$ cat config.mk
export PLATFORM = asap7
export DESIGN_NAME = vls_seq_flat
export DESIGN_NICKNAME = d
export VERILOG_FILES = /design/src/rtl/cvp14_pkg.sv /design/src/rtl/vls_seq_if.sv /design/src/rtl/vls_addr_gen.sv /design/src/rtl/vls_seq.sv /design/src/flat_wrapper.sv
export SDC_FILE = /design/constraint.sdc
export NUM_CORES = 1
export LEC_CHECK = 0
export ABC_AREA = 1
export BUFFER_PORTS_ARGS = -buffer_cell BUFx2_ASAP7_75t_R
export CORE_UTILIZATION = 50
export CORNER = TC
export CTS_CLUSTER_SIZE = 8
export DETAILED_ROUTE_END_ITERATION = 6
export PLACE_DENSITY = 0.88
export SYNTH_ARGS = -nofsm -noshare
export SYNTH_HDL_FRONTEND = slang
export SYNTH_SLANG_ARGS = --single-unit
$ cat constraint.sdc
# times in ps, capacitances in fF
create_clock -name Clk1 -period 330 [get_ports Clk1]
set_input_delay 0 -clock Clk1 [delete_from_list [all_inputs] [get_ports Clk1]]
set_output_delay 0 -clock Clk1 [all_outputs]
set_load 5 [all_outputs]
$ cat src/rtl/cvp14_pkg.sv
`default_nettype none
// ============================================================================
//  Module   : cvp14_pkg
//  Purpose  : Shared CVP14 definitions: vector geometry, load/store opcodes
//             and the vector load/store sequencer state encoding.
//  Ports    : none (package)
//  Revision : 1.0 - initial release
// ============================================================================
package cvp14_pkg;

    localparam int VLEN  = 16;              // elements per vector register
    localparam int W     = 16;              // element and address width
    localparam int IDX_W = $clog2(VLEN);    // element index width

    localparam logic [3:0] VLD = 4'b0100;   // vector load opcode
    localparam logic [3:0] VST = 4'b0101;   // vector store opcode

    typedef enum logic [2:0] {
        IDLE  = 3'd0,
        FETCH = 3'd1,
        LATCH = 3'd2,
        REQ   = 3'd3,
        WRREG = 3'd4,
        DONE  = 3'd5
    } vls_state_t;

endpackage : cvp14_pkg
`default_nettype wire

$ cat src/rtl/vls_seq_if.sv
`default_nettype none
// ============================================================================
//  Module   : vls_seq_if
//  Purpose  : Bundles the command, memory-port and register-file serial-port
//             signals of the vector load/store sequencer.
//  Modports : master - command source / memory / register file side
//             slave  - the sequencer itself
//  Options  : VLS_STRIDE_EN adds the 8-bit signed stride command field.
//  Revision : 1.0 - initial release
// ============================================================================
interface vls_seq_if;
    import cvp14_pkg::*;

    // command
    logic                start;
    logic                op;        // 0 = load, 1 = store
    logic [W-1:0]        base;
    logic [5:0]          imm;
    logic [2:0]          vreg;
`ifdef VLS_STRIDE_EN
    logic [7:0]          stride;
`endif
    // memory port
    logic                mem_ack;
    logic [W-1:0]        DataIn;
    logic [W-1:0]        Addr;
    logic                RD;
    logic                WR;
    logic [W-1:0]        DataOut;
    // register-file serial port
    logic [W-1:0]        vOutS;
    logic [2:0]          vAddr;
    logic [IDX_W-1:0]    vElem;
    logic                vRD_s;
    logic                vWR_s;
    logic [W-1:0]        vInS;
    // status
    logic                busy;
    logic                done;

    modport master (
`ifdef VLS_STRIDE_EN
        output stride,
`endif
        output start, op, base, imm, vreg, mem_ack, DataIn, vOutS,
        input  Addr, RD, WR, DataOut, vAddr, vElem, vRD_s, vWR_s, vInS,
        input  busy, done
    );

    modport slave (
`ifdef VLS_STRIDE_EN
        input  stride,
`endif
        input  start, op, base, imm, vreg, mem_ack, DataIn, vOutS,
        output Addr, RD, WR, DataOut, vAddr, vElem, vRD_s, vWR_s, vInS,
        output busy, done
    );

endinterface : vls_seq_if
`default_nettype wire

$ cat src/rtl/vls_addr_gen.sv
`default_nettype none
// ============================================================================
//  Module   : vls_addr_gen
//  Purpose  : Address accumulator for the vector load/store sequencer.
//             Loads base + zero-extended imm, then adds a step per element.
//             All arithmetic wraps modulo 2^W with no overflow indication.
//  Ports    : clk, rst    - clock, synchronous active-high reset
//             load        - capture base + imm
//             step_en     - add step to the current address
//             base, imm   - start address operands
//             step        - already sign-extended address increment
//             addr        - registered memory address
//  Revision : 1.0 - initial release
// ============================================================================
module vls_addr_gen
    import cvp14_pkg::*;
(
    input  logic          clk,
    input  logic          rst,
    input  logic          load,
    input  logic          step_en,
    input  logic [W-1:0]  base,
    input  logic [5:0]    imm,
    input  logic [W-1:0]  step,
    output logic [W-1:0]  addr
);

    always_ff @(posedge clk) begin
        if (rst) begin
            addr <= '0;
        end else if (load) begin
            addr <= base + {{(W-6){1'b0}}, imm};
        end else if (step_en) begin
            addr <= addr + step;
        end
    end

endmodule : vls_addr_gen
`default_nettype wire

$ cat src/rtl/vls_seq.sv
`default_nettype none
// ============================================================================
//  Module   : vls_seq
//  Purpose  : CVP14 vector load/store sequencer. Moves all VLEN elements of
//             one vector register to (store) or from (load) memory, one
//             element per memory transaction, then pulses done.
//  Ports    : Clk1  - sole clock, rising edge
//             Reset - synchronous, active-high
//             bus   - vls_seq_if.slave: command, memory port, register-file
//                     serial port, busy/done status
//  Options  : VLS_STRIDE_EN - latch a signed 8-bit stride at start and use it
//             as the address step; otherwise the step is fixed at +1.
//  Revision : 1.0 - initial release
// ============================================================================
module vls_seq
    import cvp14_pkg::*;
(
    input  logic       Clk1,
    input  logic       Reset,
    vls_seq_if.slave   bus
);

    vls_state_t          state;
    vls_state_t          state_n;

    logic                op_q;
    logic                op_n;
    logic [2:0]          vreg_q;
    logic [IDX_W-1:0]    idx;
    logic [W-1:0]        vin_q;
    logic [W-1:0]        dout_q;
    logic [W-1:0]        addr;
    logic [W-1:0]        step;

    logic                rd_q;
    logic                wr_q;
    logic                vrd_q;
    logic                vwr_q;
    logic                busy_q;
    logic                done_q;

    logic                accept;    // command taken this cycle
    logic                advance;   // move to the next element
    logic                cap_rd;    // memory read data -> vInS
    logic                cap_wr;    // register-file data -> DataOut
    logic                last;

    assign last = (idx == IDX_W'(VLEN - 1));

`ifdef VLS_STRIDE_EN
    logic [7:0] stride_q;
    assign step = {{(W-8){stride_q[7]}}, stride_q};
`else
    assign step = W'(1);
`endif

    // ------------------------------------------------------------------
    // Next-state logic
    // ------------------------------------------------------------------
    always_comb begin
        state_n = state;
        accept  = 1'b0;
        advance = 1'b0;
        cap_rd  = 1'b0;
        cap_wr  = 1'b0;
        case (state)
            IDLE: begin
                if (bus.start) begin
                    accept  = 1'b1;
                    state_n = bus.op ? FETCH : REQ;
                end
            end
            FETCH: state_n = LATCH;
            LATCH: begin
                // vOutS is valid now, one cycle after the FETCH read strobe
                cap_wr  = 1'b1;
                state_n = REQ;
            end
            REQ: begin
                if (bus.mem_ack) begin
                    if (!op_q) begin
                        cap_rd  = 1'b1;
                        state_n = WRREG;
                    end else if (last) begin
                        state_n = DONE;
                    end else begin
                        advance = 1'b1;
                        state_n = FETCH;
                    end
                end
            end
            WRREG: begin
                if (last) begin
                    state_n = DONE;
                end else begin
                    advance = 1'b1;
                    state_n = REQ;
                end
            end
            DONE:    state_n = IDLE;
            default: state_n = IDLE;
        endcase
        // The operation for the upcoming state, needed to register strobes
        // in the same edge that accepts the command.
        op_n = accept ? bus.op : op_q;
    end

    // ------------------------------------------------------------------
    // State register, datapath and registered outputs
    // ------------------------------------------------------------------
    always_ff @(posedge Clk1) begin
        if (Reset) begin
            state  <= IDLE;
            op_q   <= 1'b0;
            vreg_q <= '0;
            idx    <= '0;
            vin_q  <= '0;
            dout_q <= '0;
            rd_q   <= 1'b0;
            wr_q   <= 1'b0;
            vrd_q  <= 1'b0;
            vwr_q  <= 1'b0;
            busy_q <= 1'b0;
            done_q <= 1'b0;
`ifdef VLS_STRIDE_EN
            stride_q <= '0;
`endif
        end else begin
            state <= state_n;
            if (accept) begin
                op_q   <= bus.op;
                vreg_q <= bus.vreg;
                idx    <= '0;
`ifdef VLS_STRIDE_EN
                stride_q <= bus.stride;
`endif
            end else if (advance) begin
                idx <= idx + 1'b1;
            end
            if (cap_rd) begin
                vin_q <= bus.DataIn;
            end
            if (cap_wr) begin
                dout_q <= bus.vOutS;
            end
            // Strobes decoded from the next state so they line up with it
            rd_q   <= (state_n == REQ) && !op_n;
            wr_q   <= (state_n == REQ) &&  op_n;
            vrd_q  <= (state_n == FETCH);
            vwr_q  <= (state_n == WRREG);
            busy_q <= (state_n != IDLE);
            done_q <= (state_n == DONE);
        end
    end

    vls_addr_gen u_addr_gen (
        .clk     (Clk1),
        .rst     (Reset),
        .load    (accept),
        .step_en (advance),
        .base    (bus.base),
        .imm     (bus.imm),
        .step    (step),
        .addr    (addr)
    );

    assign bus.Addr    = addr;
    assign bus.RD      = rd_q;
    assign bus.WR      = wr_q;
    assign bus.DataOut = dout_q;
    assign bus.vAddr   = vreg_q;
    assign bus.vElem   = idx;
    assign bus.vRD_s   = vrd_q;
    assign bus.vWR_s   = vwr_q;
    assign bus.vInS    = vin_q;
    assign bus.busy    = busy_q;
    assign bus.done    = done_q;

endmodule : vls_seq
`default_nettype wire

$ cat src/flat_wrapper.sv
// flat-port wrapper written by rule: the top's interface ports become plain ports
module vls_seq_flat import cvp14_pkg::*;
  (Clk1, Reset, bus_start, bus_op, bus_base, bus_imm, bus_vreg, bus_mem_ack, bus_DataIn, bus_vOutS, bus_Addr, bus_RD, bus_WR, bus_DataOut, bus_vAddr, bus_vElem, bus_vRD_s, bus_vWR_s, bus_vInS, bus_busy, bus_done);
  vls_seq_if bus_i ();
  input  logic Clk1;
  input  logic Reset;
  input wire logic [$bits(bus_i.start)-1:0] bus_start;
  input wire logic [$bits(bus_i.op)-1:0] bus_op;
  input wire logic [$bits(bus_i.base)-1:0] bus_base;
  input wire logic [$bits(bus_i.imm)-1:0] bus_imm;
  input wire logic [$bits(bus_i.vreg)-1:0] bus_vreg;
  input wire logic [$bits(bus_i.mem_ack)-1:0] bus_mem_ack;
  input wire logic [$bits(bus_i.DataIn)-1:0] bus_DataIn;
  input wire logic [$bits(bus_i.vOutS)-1:0] bus_vOutS;
  output wire logic [$bits(bus_i.Addr)-1:0] bus_Addr;
  output wire logic [$bits(bus_i.RD)-1:0] bus_RD;
  output wire logic [$bits(bus_i.WR)-1:0] bus_WR;
  output wire logic [$bits(bus_i.DataOut)-1:0] bus_DataOut;
  output wire logic [$bits(bus_i.vAddr)-1:0] bus_vAddr;
  output wire logic [$bits(bus_i.vElem)-1:0] bus_vElem;
  output wire logic [$bits(bus_i.vRD_s)-1:0] bus_vRD_s;
  output wire logic [$bits(bus_i.vWR_s)-1:0] bus_vWR_s;
  output wire logic [$bits(bus_i.vInS)-1:0] bus_vInS;
  output wire logic [$bits(bus_i.busy)-1:0] bus_busy;
  output wire logic [$bits(bus_i.done)-1:0] bus_done;
  assign bus_i.start = bus_start;
  assign bus_i.op = bus_op;
  assign bus_i.base = bus_base;
  assign bus_i.imm = bus_imm;
  assign bus_i.vreg = bus_vreg;
  assign bus_i.mem_ack = bus_mem_ack;
  assign bus_i.DataIn = bus_DataIn;
  assign bus_i.vOutS = bus_vOutS;
  assign bus_Addr = bus_i.Addr;
  assign bus_RD = bus_i.RD;
  assign bus_WR = bus_i.WR;
  assign bus_DataOut = bus_i.DataOut;
  assign bus_vAddr = bus_i.vAddr;
  assign bus_vElem = bus_i.vElem;
  assign bus_vRD_s = bus_i.vRD_s;
  assign bus_vWR_s = bus_i.vWR_s;
  assign bus_vInS = bus_i.vInS;
  assign bus_busy = bus_i.busy;
  assign bus_done = bus_i.done;
  vls_seq u_core (.Clk1(Clk1), .Reset(Reset), .bus(bus_i));
endmodule
* After elaboration in Yosys (flattened, before gate mapping)
Cells that the tools add are included.
** Cells by class
- Add/sub/neg operators :: 3
- Equality and inequality tests :: 9
- Mux-type cells :: 20
- Reduce and logical (&&, ||, !) cells :: 7
** Operator list (number)
- $mux W16 :: 2
- $add A16 B1 Y16 const B :: 1
- $add A16 B6 Y16 :: 1
- $mux W3 :: 5
- $pmux W3 S5 :: 1
- $mux W1 :: 10
- $eq A3 B2 Y1 const B :: 3
- $eq A3 B3 Y1 const B :: 3
- $eq A3 B1 Y1 const B :: 2
- $add A4 B1 Y4 const B :: 1
- $eq A4 B4 Y1 const B :: 1
- $logic_not A3 Y1 :: 1
- $reduce_bool A3 Y1 :: 1
- $logic_and A1 B1 Y1 :: 2
- $mux W2 :: 1
- $pmux W1 S2 :: 1
- $reduce_bool A2 Y1 :: 1
- $reduce_or A2 Y1 :: 1
- $logic_not A1 Y1 :: 1
** Storage, ports and cells
- Register bits :: 65
- Bits of input ports :: 62
- Output and inout bits :: 61
- Logic and storage cells :: 52

* Logic depth before layout (Yosys ltp)
Gate-level depths: netlist of the first run.
- Depth in word-level cells :: 7
- Mapped depth :: 10
- Depth with buffers taken out :: 10

* Modules after synthesis
A second synthesis of the first run with hierarchy kept.
** Unflattened totals
- Cell total of the unflattened synthesis :: 612
- Area total of the unflattened synthesis :: 72.127 µm²
** By module, submodules not included
- vls_addr_gen :: instances 1, cells an instance 357, area each 39.176 µm², seq. area each 4.666 µm²
- vls_seq :: instances 1, cells an instance 255, area each 32.951 µm², seq. area each 14.288 µm²

* Least setup slack after synthesis of the first run
Ideal clock, no wire load.
- Kind :: register to register
- Start point :: register u_core.state[0]
- End point :: register u_core.idx[2] (netlist: u_core.bus.vElem[2])
- Setup time :: 20.1 ps
- Arrival time :: 244.4 ps
- Data required time :: 309.9 ps
- Slack :: 65.4 ps
- Cell stages (with the launch flop) :: 9
- Path buffers :: 1
- Clock period less this slack :: 264.6 ps
- Path through :: DFFHQNx1 -> INVx2 -> AND3x4 -> NAND2x2 -> OAI21x1 -> BUFx6f -> AND2x4 -> AO21x1 -> AND3x2
** Between the ends
- Word-level cells in the longest chain between the ends :: 3
- Elaborated cells on any way between the ends :: 6
- Those cells by class :: eq/ne (2); mux (2); reduce/logical (2)
** RTL lines
- start: declaration :: line vls_seq.sv:23 : vls_state_t state;
- start signal: assignment :: line vls_seq.sv:129 : state <= state_n;
- $logic_not A3 Y1 :: line vls_seq.sv:66 : case (state)
- $mux W1 :: line vls_seq.sv:66
- $reduce_or A2 Y1 (no line)
- end signal: assignment :: line vls_seq.sv:138 : idx <= idx + 1'b1;
- end: declaration :: line vls_seq.sv:29 : logic [IDX_W-1:0] idx;
Several ways; a longest one is shown, not always the timed one.
A chain may end at the register's enable or synchronous reset.

* Worst setup path after layout of the first run
- Start point :: register u_core.state[2]
- End point :: register u_core.u_addr_gen.addr[14]
** Between the ends
- Word-level cells in the longest chain between the ends :: 3
- Elaborated cells on any way between the ends :: 7
- Those cells by class :: eq/ne (2); mux (3); reduce/logical (2)
** RTL lines
- $eq A3 B3 Y1 (tied with other cells) :: line vls_seq.sv:66
- $pmux W1 S2 / $mux W1 (equally long branches) :: line vls_seq.sv:66
- $reduce_bool A2 Y1 (no line) / $mux W16 (equally long branches)
- end signal: assignment :: line vls_addr_gen.sv:32 : addr <= base + {{(W-6){1'b0}}, imm};
- end signal: assignment :: line vls_addr_gen.sv:34 : addr <= addr + step;
- end: declaration :: line vls_addr_gen.sv:25 : output logic [W-1:0] addr
Several ways; a longest one is shown, not always the timed one.

==> results.cfg, run 1 <==
[detailed_routing]
viasPerCell = 6.18
drt-pass1-iter-count = 4
detail-route-antenna-nets = 0
routed_wl_um = 1400
vias = 5022
dr_wl_m4_um = 156
wl_m2_um = 456
wl_m3_um = 725
drtIter0Drc = 111
route.detailed.drc = 0
avgRoutedWirePerCell_um = 1.72

[timing]
rsz0062_at_grt = false
hold_slack_ps = 3.41
setup_viol = 0
skew_ps = 5.32
min_period_ps = 300
tns_ps = 0
drv_slew = 0
worst_pin_slew_ps = 149
fin_crit_sh = 0.911
slew_headroom = 0.535
hold_violations = 0
fmax_mhz = 3330

[hold_path]
min_delay_worst_endpoint = u_core.bus.vInS[1]
hold_depth = 4
worstHoldStart = bus_DataIn[1]
hp-class = in -> reg

[cells_and_area]
area_delta_synth_final_pct = 40.5
final_cell_mix = 268 x BUFx2, 91 x INVx1, 65 x DFFHQNx1
utilization = 0.723
drive_gt1_frac = 0.531
multi_input_area_um2 = 30.2
num_antenna_cells = 0
nFillCells = 477
layout_commonest_cell = BUFx2
final_nets = 795
regArea_um2 = 19.0

[power_and_ir_drop]
power_density_nw_per_um2 = 9780
irDropWorstVdd_v = 0.00544
power.leakage_nw = 71.5

[floorplanning]
die-area_um2 = 157
fp.dieH_um = 12.5
floorplan.initialDensity = 0.514
rows = 38
die_x_um = 12.5
ioPinCount = 123
core_um2 = 107

[cts]
cts_resized = 0
clk_latency_ps = 62
ctsLongestPathBuffers = 2
cts_setup_buffers = 0
cts_root_buffer = BUFx2
cts.clk_slew.worst_paths_ps = 35
cts_max_level = 3
cts_tree = built
cts_buffers = 9
cts_sinks = 65

[global_routing]
grt_usage = 0.108
grt_pass1_wl_um = 2210
grt_max_degree = 24
grt_pass1_vias = 4891
grt_overflow = 0

[worst_setup_path]
reg2reg_to = u_core.u_addr_gen.addr[14]
slowest_stage = DFFHQNx1
startpoint = u_core.state[2]
required_ps = 382
critPathMaxFanout = 13
max_stage_delay_ps = 81
critPathBufInv = 3
r2r_cells = 9
critPathTopFamily = compound AO/OA/AOI/OAI gates
worstPathCellList = INVx1 -> NAND2x1 -> AO21x2 -> OAI21x1 -> NOR2x2 -> INVx2 -> OA21x2 -> AOI21x1 -> BUFx2
startpoint_type = flip-flop
arrival_ps = 352
critical_path_class = reg -> reg
cp-end-kind = flip-flop
r2r_slack_ps = 30
crit_cells = 9
timing.rr.start = u_core.state[2]

[logic_synthesis]
synth_ff_type = DFFHQNx1
synthArstFlopShare = 0
synthesis.area_um2 = 55.3
ys_ff_latch = 65
synthCells = 472
yosys_warnings = 1
postSynthAreaPerCell_um2 = 0.117
ys_types = 37
synth_fp_nets = 535
synth_seq_area_share = 0.343

[flow_run]
max_cap_violations = 0

[place]
portBuffers = 122
place_hpwl_um = 921
gp_congestion = 0.546

[outcome]
status = finished, final reports clean
logic make-up after synthesis:
| family | count (synthesis) | synth area share |
|---|---|---|
| buffers and inverters | 118 | 0.111 |
| AO/OA/AOI/OAI | 141 | 0.272 |
| AND/OR/NAND/NOR | 140 | 0.249 |
| adder cells (fa/ha/maj) | 1 | 0.00369 |
| flip-flops | 65 | 0.343 |
| XOR/XNOR | 7 | 0.0211 |
worst reg2reg max path, delay by kind of cell (launching register included):
family          cells  stage delay, ps
flops               1              81
compound gates      4              83
buf+inv             3              73
simple gates        2              53
how the worst max path moves through the flow:
| stage | end |
|---|---|
| final | u_core.u_addr_gen.addr[14] |
| after global routing | u_core.u_addr_gen.addr[6] |
| after CTS | u_core.bus.busy |
| after detailed placement | u_core.bus.busy |
| after global placement | u_core.u_addr_gen.addr[2] |
| after floorplan | u_core.bus.vElem[2] |
area by class of cell:
cell class	count	share of cell area
Multi-Input combinational cell	289	0.389
Tap cell	76	0.0285
Timing Repair Buffer	266	0.252
Inverter	101	0.0597
Sequential cell	65	0.244
Clock inverter	3	0.00357
Clock buffer	13	0.0238
Yosys cell counts, types with 2 or more instances:
cell,instances,share of area
INVx1,91,0.072
OR3x1,25,0.040
NAND3x1,4,0.012
AOI21x1,21,0.044
OA211x2,18,0.038
AND2x4,3,0.0079
XNOR2x1,2,0.0063
NAND2x2,3,0.0079
AND3x2,2,0.0037
NOR2x1,31,0.049
BUFx6f,3,0.0079
NOR3x1,5,0.015
AND2x2,11,0.017
AND4x1,3,0.0055
BUFx2,12,0.016
OA21x2,49,0.090
NAND2x1,28,0.044
OAI21x1,18,0.038
DFFHQNx1,65,0.34
NOR2x2,5,0.013
XOR2x2,3,0.0087
INVx2,8,0.0084
AND3x1,17,0.027
BUFx3,2,0.0032
AOI211x1,2,0.0063
AO21x1,30,0.047
power by group:
group / internal (mW) / switching, mW
Clock: 0.110 / 0.0903
Sequential: 0.270 / 0.0132
Combinational: 0.124 / 0.153
Total: 0.504 / 0.256
metrics by stage:
step / setup WS, ps / instance area (µm²) / power, mW / instances
after floorplan: 65.4 / 55.3 / 0.478 / 472
after global placement: 43.0 / 65.6 / 0.526 / 660
after detailed placement: 33.9 / 65.6 / 0.529 / 660
after CTS: 31.5 / 76.8 / 0.755 / 801
after global routing: 18.2 / 77.7 / 0.781 / 813
final: 29.5 / 77.7 / 0.760 / 813
registers in the layout, summed over array words and instances (netlist names):
register / flops
u_core.bus.DataOut: 16
u_core.bus.RD: 1
u_core.bus.WR: 1
u_core.bus.busy: 1
u_core.bus.done: 1
u_core.bus.vAddr: 3
u_core.bus.vElem: 4
u_core.bus.vInS: 16
u_core.bus.vRD_s: 1
u_core.bus.vWR_s: 1
u_core.op_q: 1
u_core.state: 3
u_core.u_addr_gen.addr: 16
metal layers:
layer  up-vias  share of wire  track usage
M7           -              0            0
M6           0              0            0
M5           0          0.041       0.0318
M4          57           0.11       0.0294
M3         348           0.52        0.241
M2        2577           0.33        0.219
M1        2040              -            -
repair_timing:
| action | in CTS | in global routing |
|---|---|---|
| endpoints found under the setup margin | 0 | 0 |
| hold endpoints to repair | 57 | 12 |
| hold buffers | 125 | 12 |
Note: power is estimated with default switching activity, not from simulation.
==> inputs of run 2 (changes only) <==
- ABC_AREA: 1 -> 0
- PLACE_DENSITY: 0.88 -> 0.89
==> results.cfg, run 2 <==
[floorplanning]
fp.dieH_um = 12.0
rows = 36
die_x_um = 12.0
ioPinCount = 123
die-area_um2 = 144
floorplan.initialDensity = 0.518
core_um2 = 96.6

[timing]
drv_slew = 0
worst_pin_slew_ps = 109
fmax_mhz = 3090
setup_viol = 0
skew_ps = 6.06
tns_ps = 0
hold_violations = 0
hold_slack_ps = 5.11
rsz0062_at_grt = false
slew_headroom = 0.658
fin_crit_sh = 0.981
min_period_ps = 324

[flow_run]
max_cap_violations = 0

[cells_and_area]
utilization = 0.749
area_delta_synth_final_pct = 44.6
final_area_um2 = 72.4
drive_gt1_frac = 0.590
layout_commonest_cell = BUFx2
final_nets = 734
num_antenna_cells = 0
final_cell_mix = 266 x BUFx2, 77 x INVx1, 65 x DFFHQNx1
regArea_um2 = 19.0
multi_input_area_um2 = 26.2
nFillCells = 435
fin_cells = 748

[hold_path]
hold_depth = 4
worstHoldStart = bus_base[12]
min_delay_worst_endpoint = u_core.u_addr_gen.addr[12]
hp-class = in -> reg

[logic_synthesis]
synth.top_cell.area_share = 0.379
postSynthAreaPerCell_um2 = 0.123
yosys_warnings = 1
synth_seq_area_share = 0.379
ys_types = 31
synth_top_cell_by_area = DFFHQNx1
synth_area_leaders = DFFHQNx1 38%, OA211x2 9.8%, INVx1 6.7%, XNOR2x2 5.8%, AO21x1 5.2%
synthCells = 407
synth_ff_type = DFFHQNx1
synthArstFlopShare = 0
ys_ff_latch = 65
synth.most_common_cell = INVx1
synthesis.area_um2 = 50.1
synth_fp_nets = 470
synthTopCellsByCount = 77 x INVx1, 65 x DFFHQNx1, 42 x OA211x2

[detailed_routing]
drt-pass1-iter-count = 3
avgRoutedWirePerCell_um = 1.77
vias = 4697
wl_m2_um = 446
viasPerCell = 6.28
wl_m3_um = 681
routed_wl_um = 1320
detail-route-antenna-nets = 0
route.detailed.drc = 0
drtIter0Drc = 104
dr_wl_m4_um = 126

[outcome]
status = finished, final reports clean

[cts]
cts_tree = built
cts_root_buffer = BUFx2
cts_sinks = 65
ctsLongestPathBuffers = 2
cts.clk_slew.worst_paths_ps = 30
cts_buffers = 9
clk_latency_ps = 62
cts_max_level = 3

[place]
postPlaceCellArea_um2 = 61.2
gp_congestion = 0.552
portBuffers = 122
place_inst = 599
place_hpwl_um = 856

[power_and_ir_drop]
power.leakage_nw = 68.3
power_density_nw_per_um2 = 8970
irDropWorstVdd_v = 0.00419

[worst_setup_path]
required_ps = 384
critPathMaxFanout = 8
r2r_slack_ps = 6
cp-end-kind = flip-flop
critical_path_class = reg -> reg
arrival_ps = 377
timing.rr.start = u_core.state[0]
r2r_cells = 9
reg2reg_to = u_core.u_addr_gen.addr[8]
startpoint_type = flip-flop

[global_routing]
grt_pass1_vias = 4657
grt_busiest_layer = M3
grt_pass1_wl_um = 2140
grt_util_m4 = 0.0277
grt_usage = 0.112
grt_max_degree = 33
grt_overflow = 0
grtUsagem2 = 0.228
grtUsagem3 = 0.239
-- run 2: cell types whose count changed after synthesis, moves of 10 or more --
cell     delta
XNOR2x2    +17
OA211x2    +24
INVx1      -14
NOR2x1     -23
AOI21x1    -10
OA21x2     -34
OAI21x1    -12
-- run 2: kinds of logic after synthesis --
| family | Yosys count | share of synthesized area |
|---|---|---|
| compound gates | 115 | 0.251 |
| xor+xnor | 25 | 0.0804 |
| fa+ha+maj | 3 | 0.00932 |
| buf+inv | 98 | 0.0978 |
| flops | 65 | 0.379 |
| simple gates | 101 | 0.183 |
-- run 2: timing repair --
item                                    4_1_cts  5_1_grt
setup buffers                                 0        1
endpoints found under the hold margin        59        7
hold buffers                                124        8
resized for setup                             0        0
endpoints found under the setup margin        0        1
-- run 2: how the worst max path moves through the flow --
stage / start / to / slack (ps) / cells after the start
finish: u_core.state[0] / u_core.u_addr_gen.addr[8] / 6 / 9
global route: u_core.state[0] / u_core.u_addr_gen.addr[8] / 0.1 / 9
CTS: u_core.state[0] / u_core.u_addr_gen.addr[8] / 10 / 9
detailed placement: u_core.u_addr_gen.addr[4] / u_core.u_addr_gen.addr[15] / 17 / 7
global placement: u_core.u_addr_gen.addr[4] / u_core.u_addr_gen.addr[15] / 21 / 7
floorplan: u_core.u_addr_gen.addr[4] / u_core.u_addr_gen.addr[15] / 5 / 7
-- run 2: where the power goes --
part           total (mW)  internal [mW]  switching [mW]
registers           0.275          0.262          0.0127
clock network       0.149         0.0679          0.0809
logic               0.226          0.112           0.114
-- run 2: final cells by class --
| class | instances | area share |
|---|---|---|
| Sequential cell | 65 | 0.262 |
| Timing Repair Buffer | 274 | 0.280 |
| Clock buffer | 15 | 0.0193 |
| Clock inverter | 1 | 0.00101 |
| Tap cell | 72 | 0.0290 |
| Multi-Input combinational cell | 244 | 0.362 |
| Inverter | 77 | 0.0465 |
-- run 2: stage by stage --
stage / total power [mW] / worst slack (ps)
6_report: 0.649 / 6.40
5_1_grt: 0.667 / 0.105
4_1_cts: 0.643 / 10.4
3_5_place_dp: 0.475 / 16.9
3_3_place_gp: 0.473 / 20.8
2_1_floorplan: 0.424 / 4.90
-- run 2: routing by layer --
metal,vias to the layer above,part of all wire
M3,302,0.51
M1,1885,-
M4,71,0.095
M5,0,0.052
M6,0,0
M2,2439,0.34
M7,-,0
-- run 2: worst max-delay path: stages, from the launching register on --
cell and delay [ps]:
DFFHQNx1 63, INVx1 27, AND5x1 44, OAI22x1 19
BUFx3 33, OR2x2 31, OA211x2 33, OR3x1 32
AOI21x1 14, BUFx2 19
==> inputs of run 3 (changes only) <==
- PLACE_DENSITY: 0.89 -> 0.79
==> results.cfg, run 3 (synthesized netlist as in run 2, its figures left out) <==
[outcome]
status = finished, final reports clean

[worst_setup_path]
required_ps = 382
critPathMaxFanout = 5
startpoint_type = flip-flop
slowest_stage = DFFHQNx1
max_stage_delay_ps = 60
cp-end-kind = flip-flop
arrival_ps = 373
worstPathCellList = OR5x1 -> BUFx3 -> OR3x1 -> OR2x2 -> OA211x2 -> OR3x1 -> AOI21x1 -> BUFx2
critical_path_class = reg -> reg
path_common_cell = OR3x1
r2r_slack_ps = 8

[global_routing]
grt_overflow = 0
grt_pass1_vias = 4617
grt_pass1_wl_um = 2040
grt_max_degree = 26
grt_usage = 0.106

[power_and_ir_drop]
power_density_nw_per_um2 = 8900
irDropWorstVdd_v = 0.00353
power.leakage_nw = 68.8

[timing]
setup_viol = 0
hold_violations = 0
slew_headroom = 0.510
rsz0062_at_grt = false
fin_crit_sh = 0.975
tns_ps = 0
fmax_mhz = 3110
skew_ps = 5.64
drv_slew = 0
worst_pin_slew_ps = 157
min_period_ps = 322

[detailed_routing]
routed_wl_um = 1260
viasPerCell = 6.18
detail-route-antenna-nets = 0
drtIter0Drc = 76
wl_m2_um = 444
vias = 4635
avgRoutedWirePerCell_um = 1.68
dr_wl_m4_um = 101
route.detailed.drc = 0
drt-pass1-iter-count = 3
wl_m3_um = 654

[cells_and_area]
layout_commonest_cell = BUFx2
final_cell_mix = 265 x BUFx2, 77 x INVx1, 65 x DFFHQNx1
num_antenna_cells = 0
drive_gt1_frac = 0.591
utilization = 0.752
final_nets = 736
area_delta_synth_final_pct = 45.0

[cts]
hold_buffers = 124
cts_max_level = 3
cts_sinks = 65
cts.clk_slew.worst_paths_ps = 32
ctsLongestPathBuffers = 2
cts_tree = built
clk_latency_ps = 63
cts_buffers = 9
cts_setup_buffers = 0
cts_root_buffer = BUFx2
cts_resized = 0

[floorplanning]
fp.dieH_um = 12.0
floorplan.initialDensity = 0.518
core_um2 = 96.6
rows = 36
ioPinCount = 123
die_x_um = 12.0
die-area_um2 = 144

[place]
place_hpwl_um = 829
gp_congestion = 0.552
portBuffers = 122

[hold_path]
hp-class = in -> reg

[flow_run]
max_cap_violations = 0
-- run 3: cell types whose count changed in the layout (fill, tap and decap cells not counted), sizes merged --
cell,change
BUF,+2
-- run 3: metrics by stage --
step	setup slack, ps	cells	total power, mW	cell area, µm²	hold WS (ps)
after CTS	10.7	742	0.641	72.0	-12.4
after floorplan	4.90	407	0.424	50.1	18.2
after global routing	0.558	750	0.665	72.6	0.0179
after global placement	19.9	602	0.475	61.6	35.7
final	8.27	750	0.646	72.6	2.24
after detailed placement	15.8	602	0.477	61.6	35.7
-- run 3: critical path, delay by kind of cell, from the launching register on --
family / cells / cell delay, ps
and+or+nand+nor: 4 / 161
AOI/OAI and AO/OA: 2 / 46
DFF: 1 / 60
buffers and inverters: 2 / 43
-- run 3: worst paths after layout --
check	endpoint	cells past startpoint	startpoint
min reg2reg	u_core.bus.vElem[1]	2	u_core.bus.vElem[1]
max	u_core.u_addr_gen.addr[8]	8	u_core.u_addr_gen.addr[3]
min	u_core.u_addr_gen.addr[10]	5	bus_base[10]
max reg2reg	u_core.u_addr_gen.addr[8]	8	u_core.u_addr_gen.addr[3]
-- run 3: area by class of cell --
cell class	count	area, µm²
Tap cell	72	2.10
Timing Repair Buffer	276	20.6
Clock buffer	15	1.36
Multi-Input combinational cell	244	26.2
Clock inverter	1	0.0729
Inverter	77	3.37
Fill cell	468	24.0
Sequential cell	65	19.0
-- run 3: where the power goes --
part / total, mW / internal, mW / switching (mW)
clock: 0.146 / 0.0633 / 0.0823
sequential: 0.274 / 0.262 / 0.0124
combinational: 0.227 / 0.113 / 0.113
total: 0.646 / 0.438 / 0.208
-- run 3: per-layer routing --
| layer | up-vias | part of all wire | track usage |
|---|---|---|---|
| M3 | 276 | 0.52 | 0.233 |
| M7 | - | 0 | 0 |
| M5 | 0 | 0.045 | 0.0435 |
| M4 | 68 | 0.080 | 0.0253 |
| M1 | 1889 | - | - |
| M2 | 2402 | 0.35 | 0.212 |
| M6 | 0 | 0 | 0 |
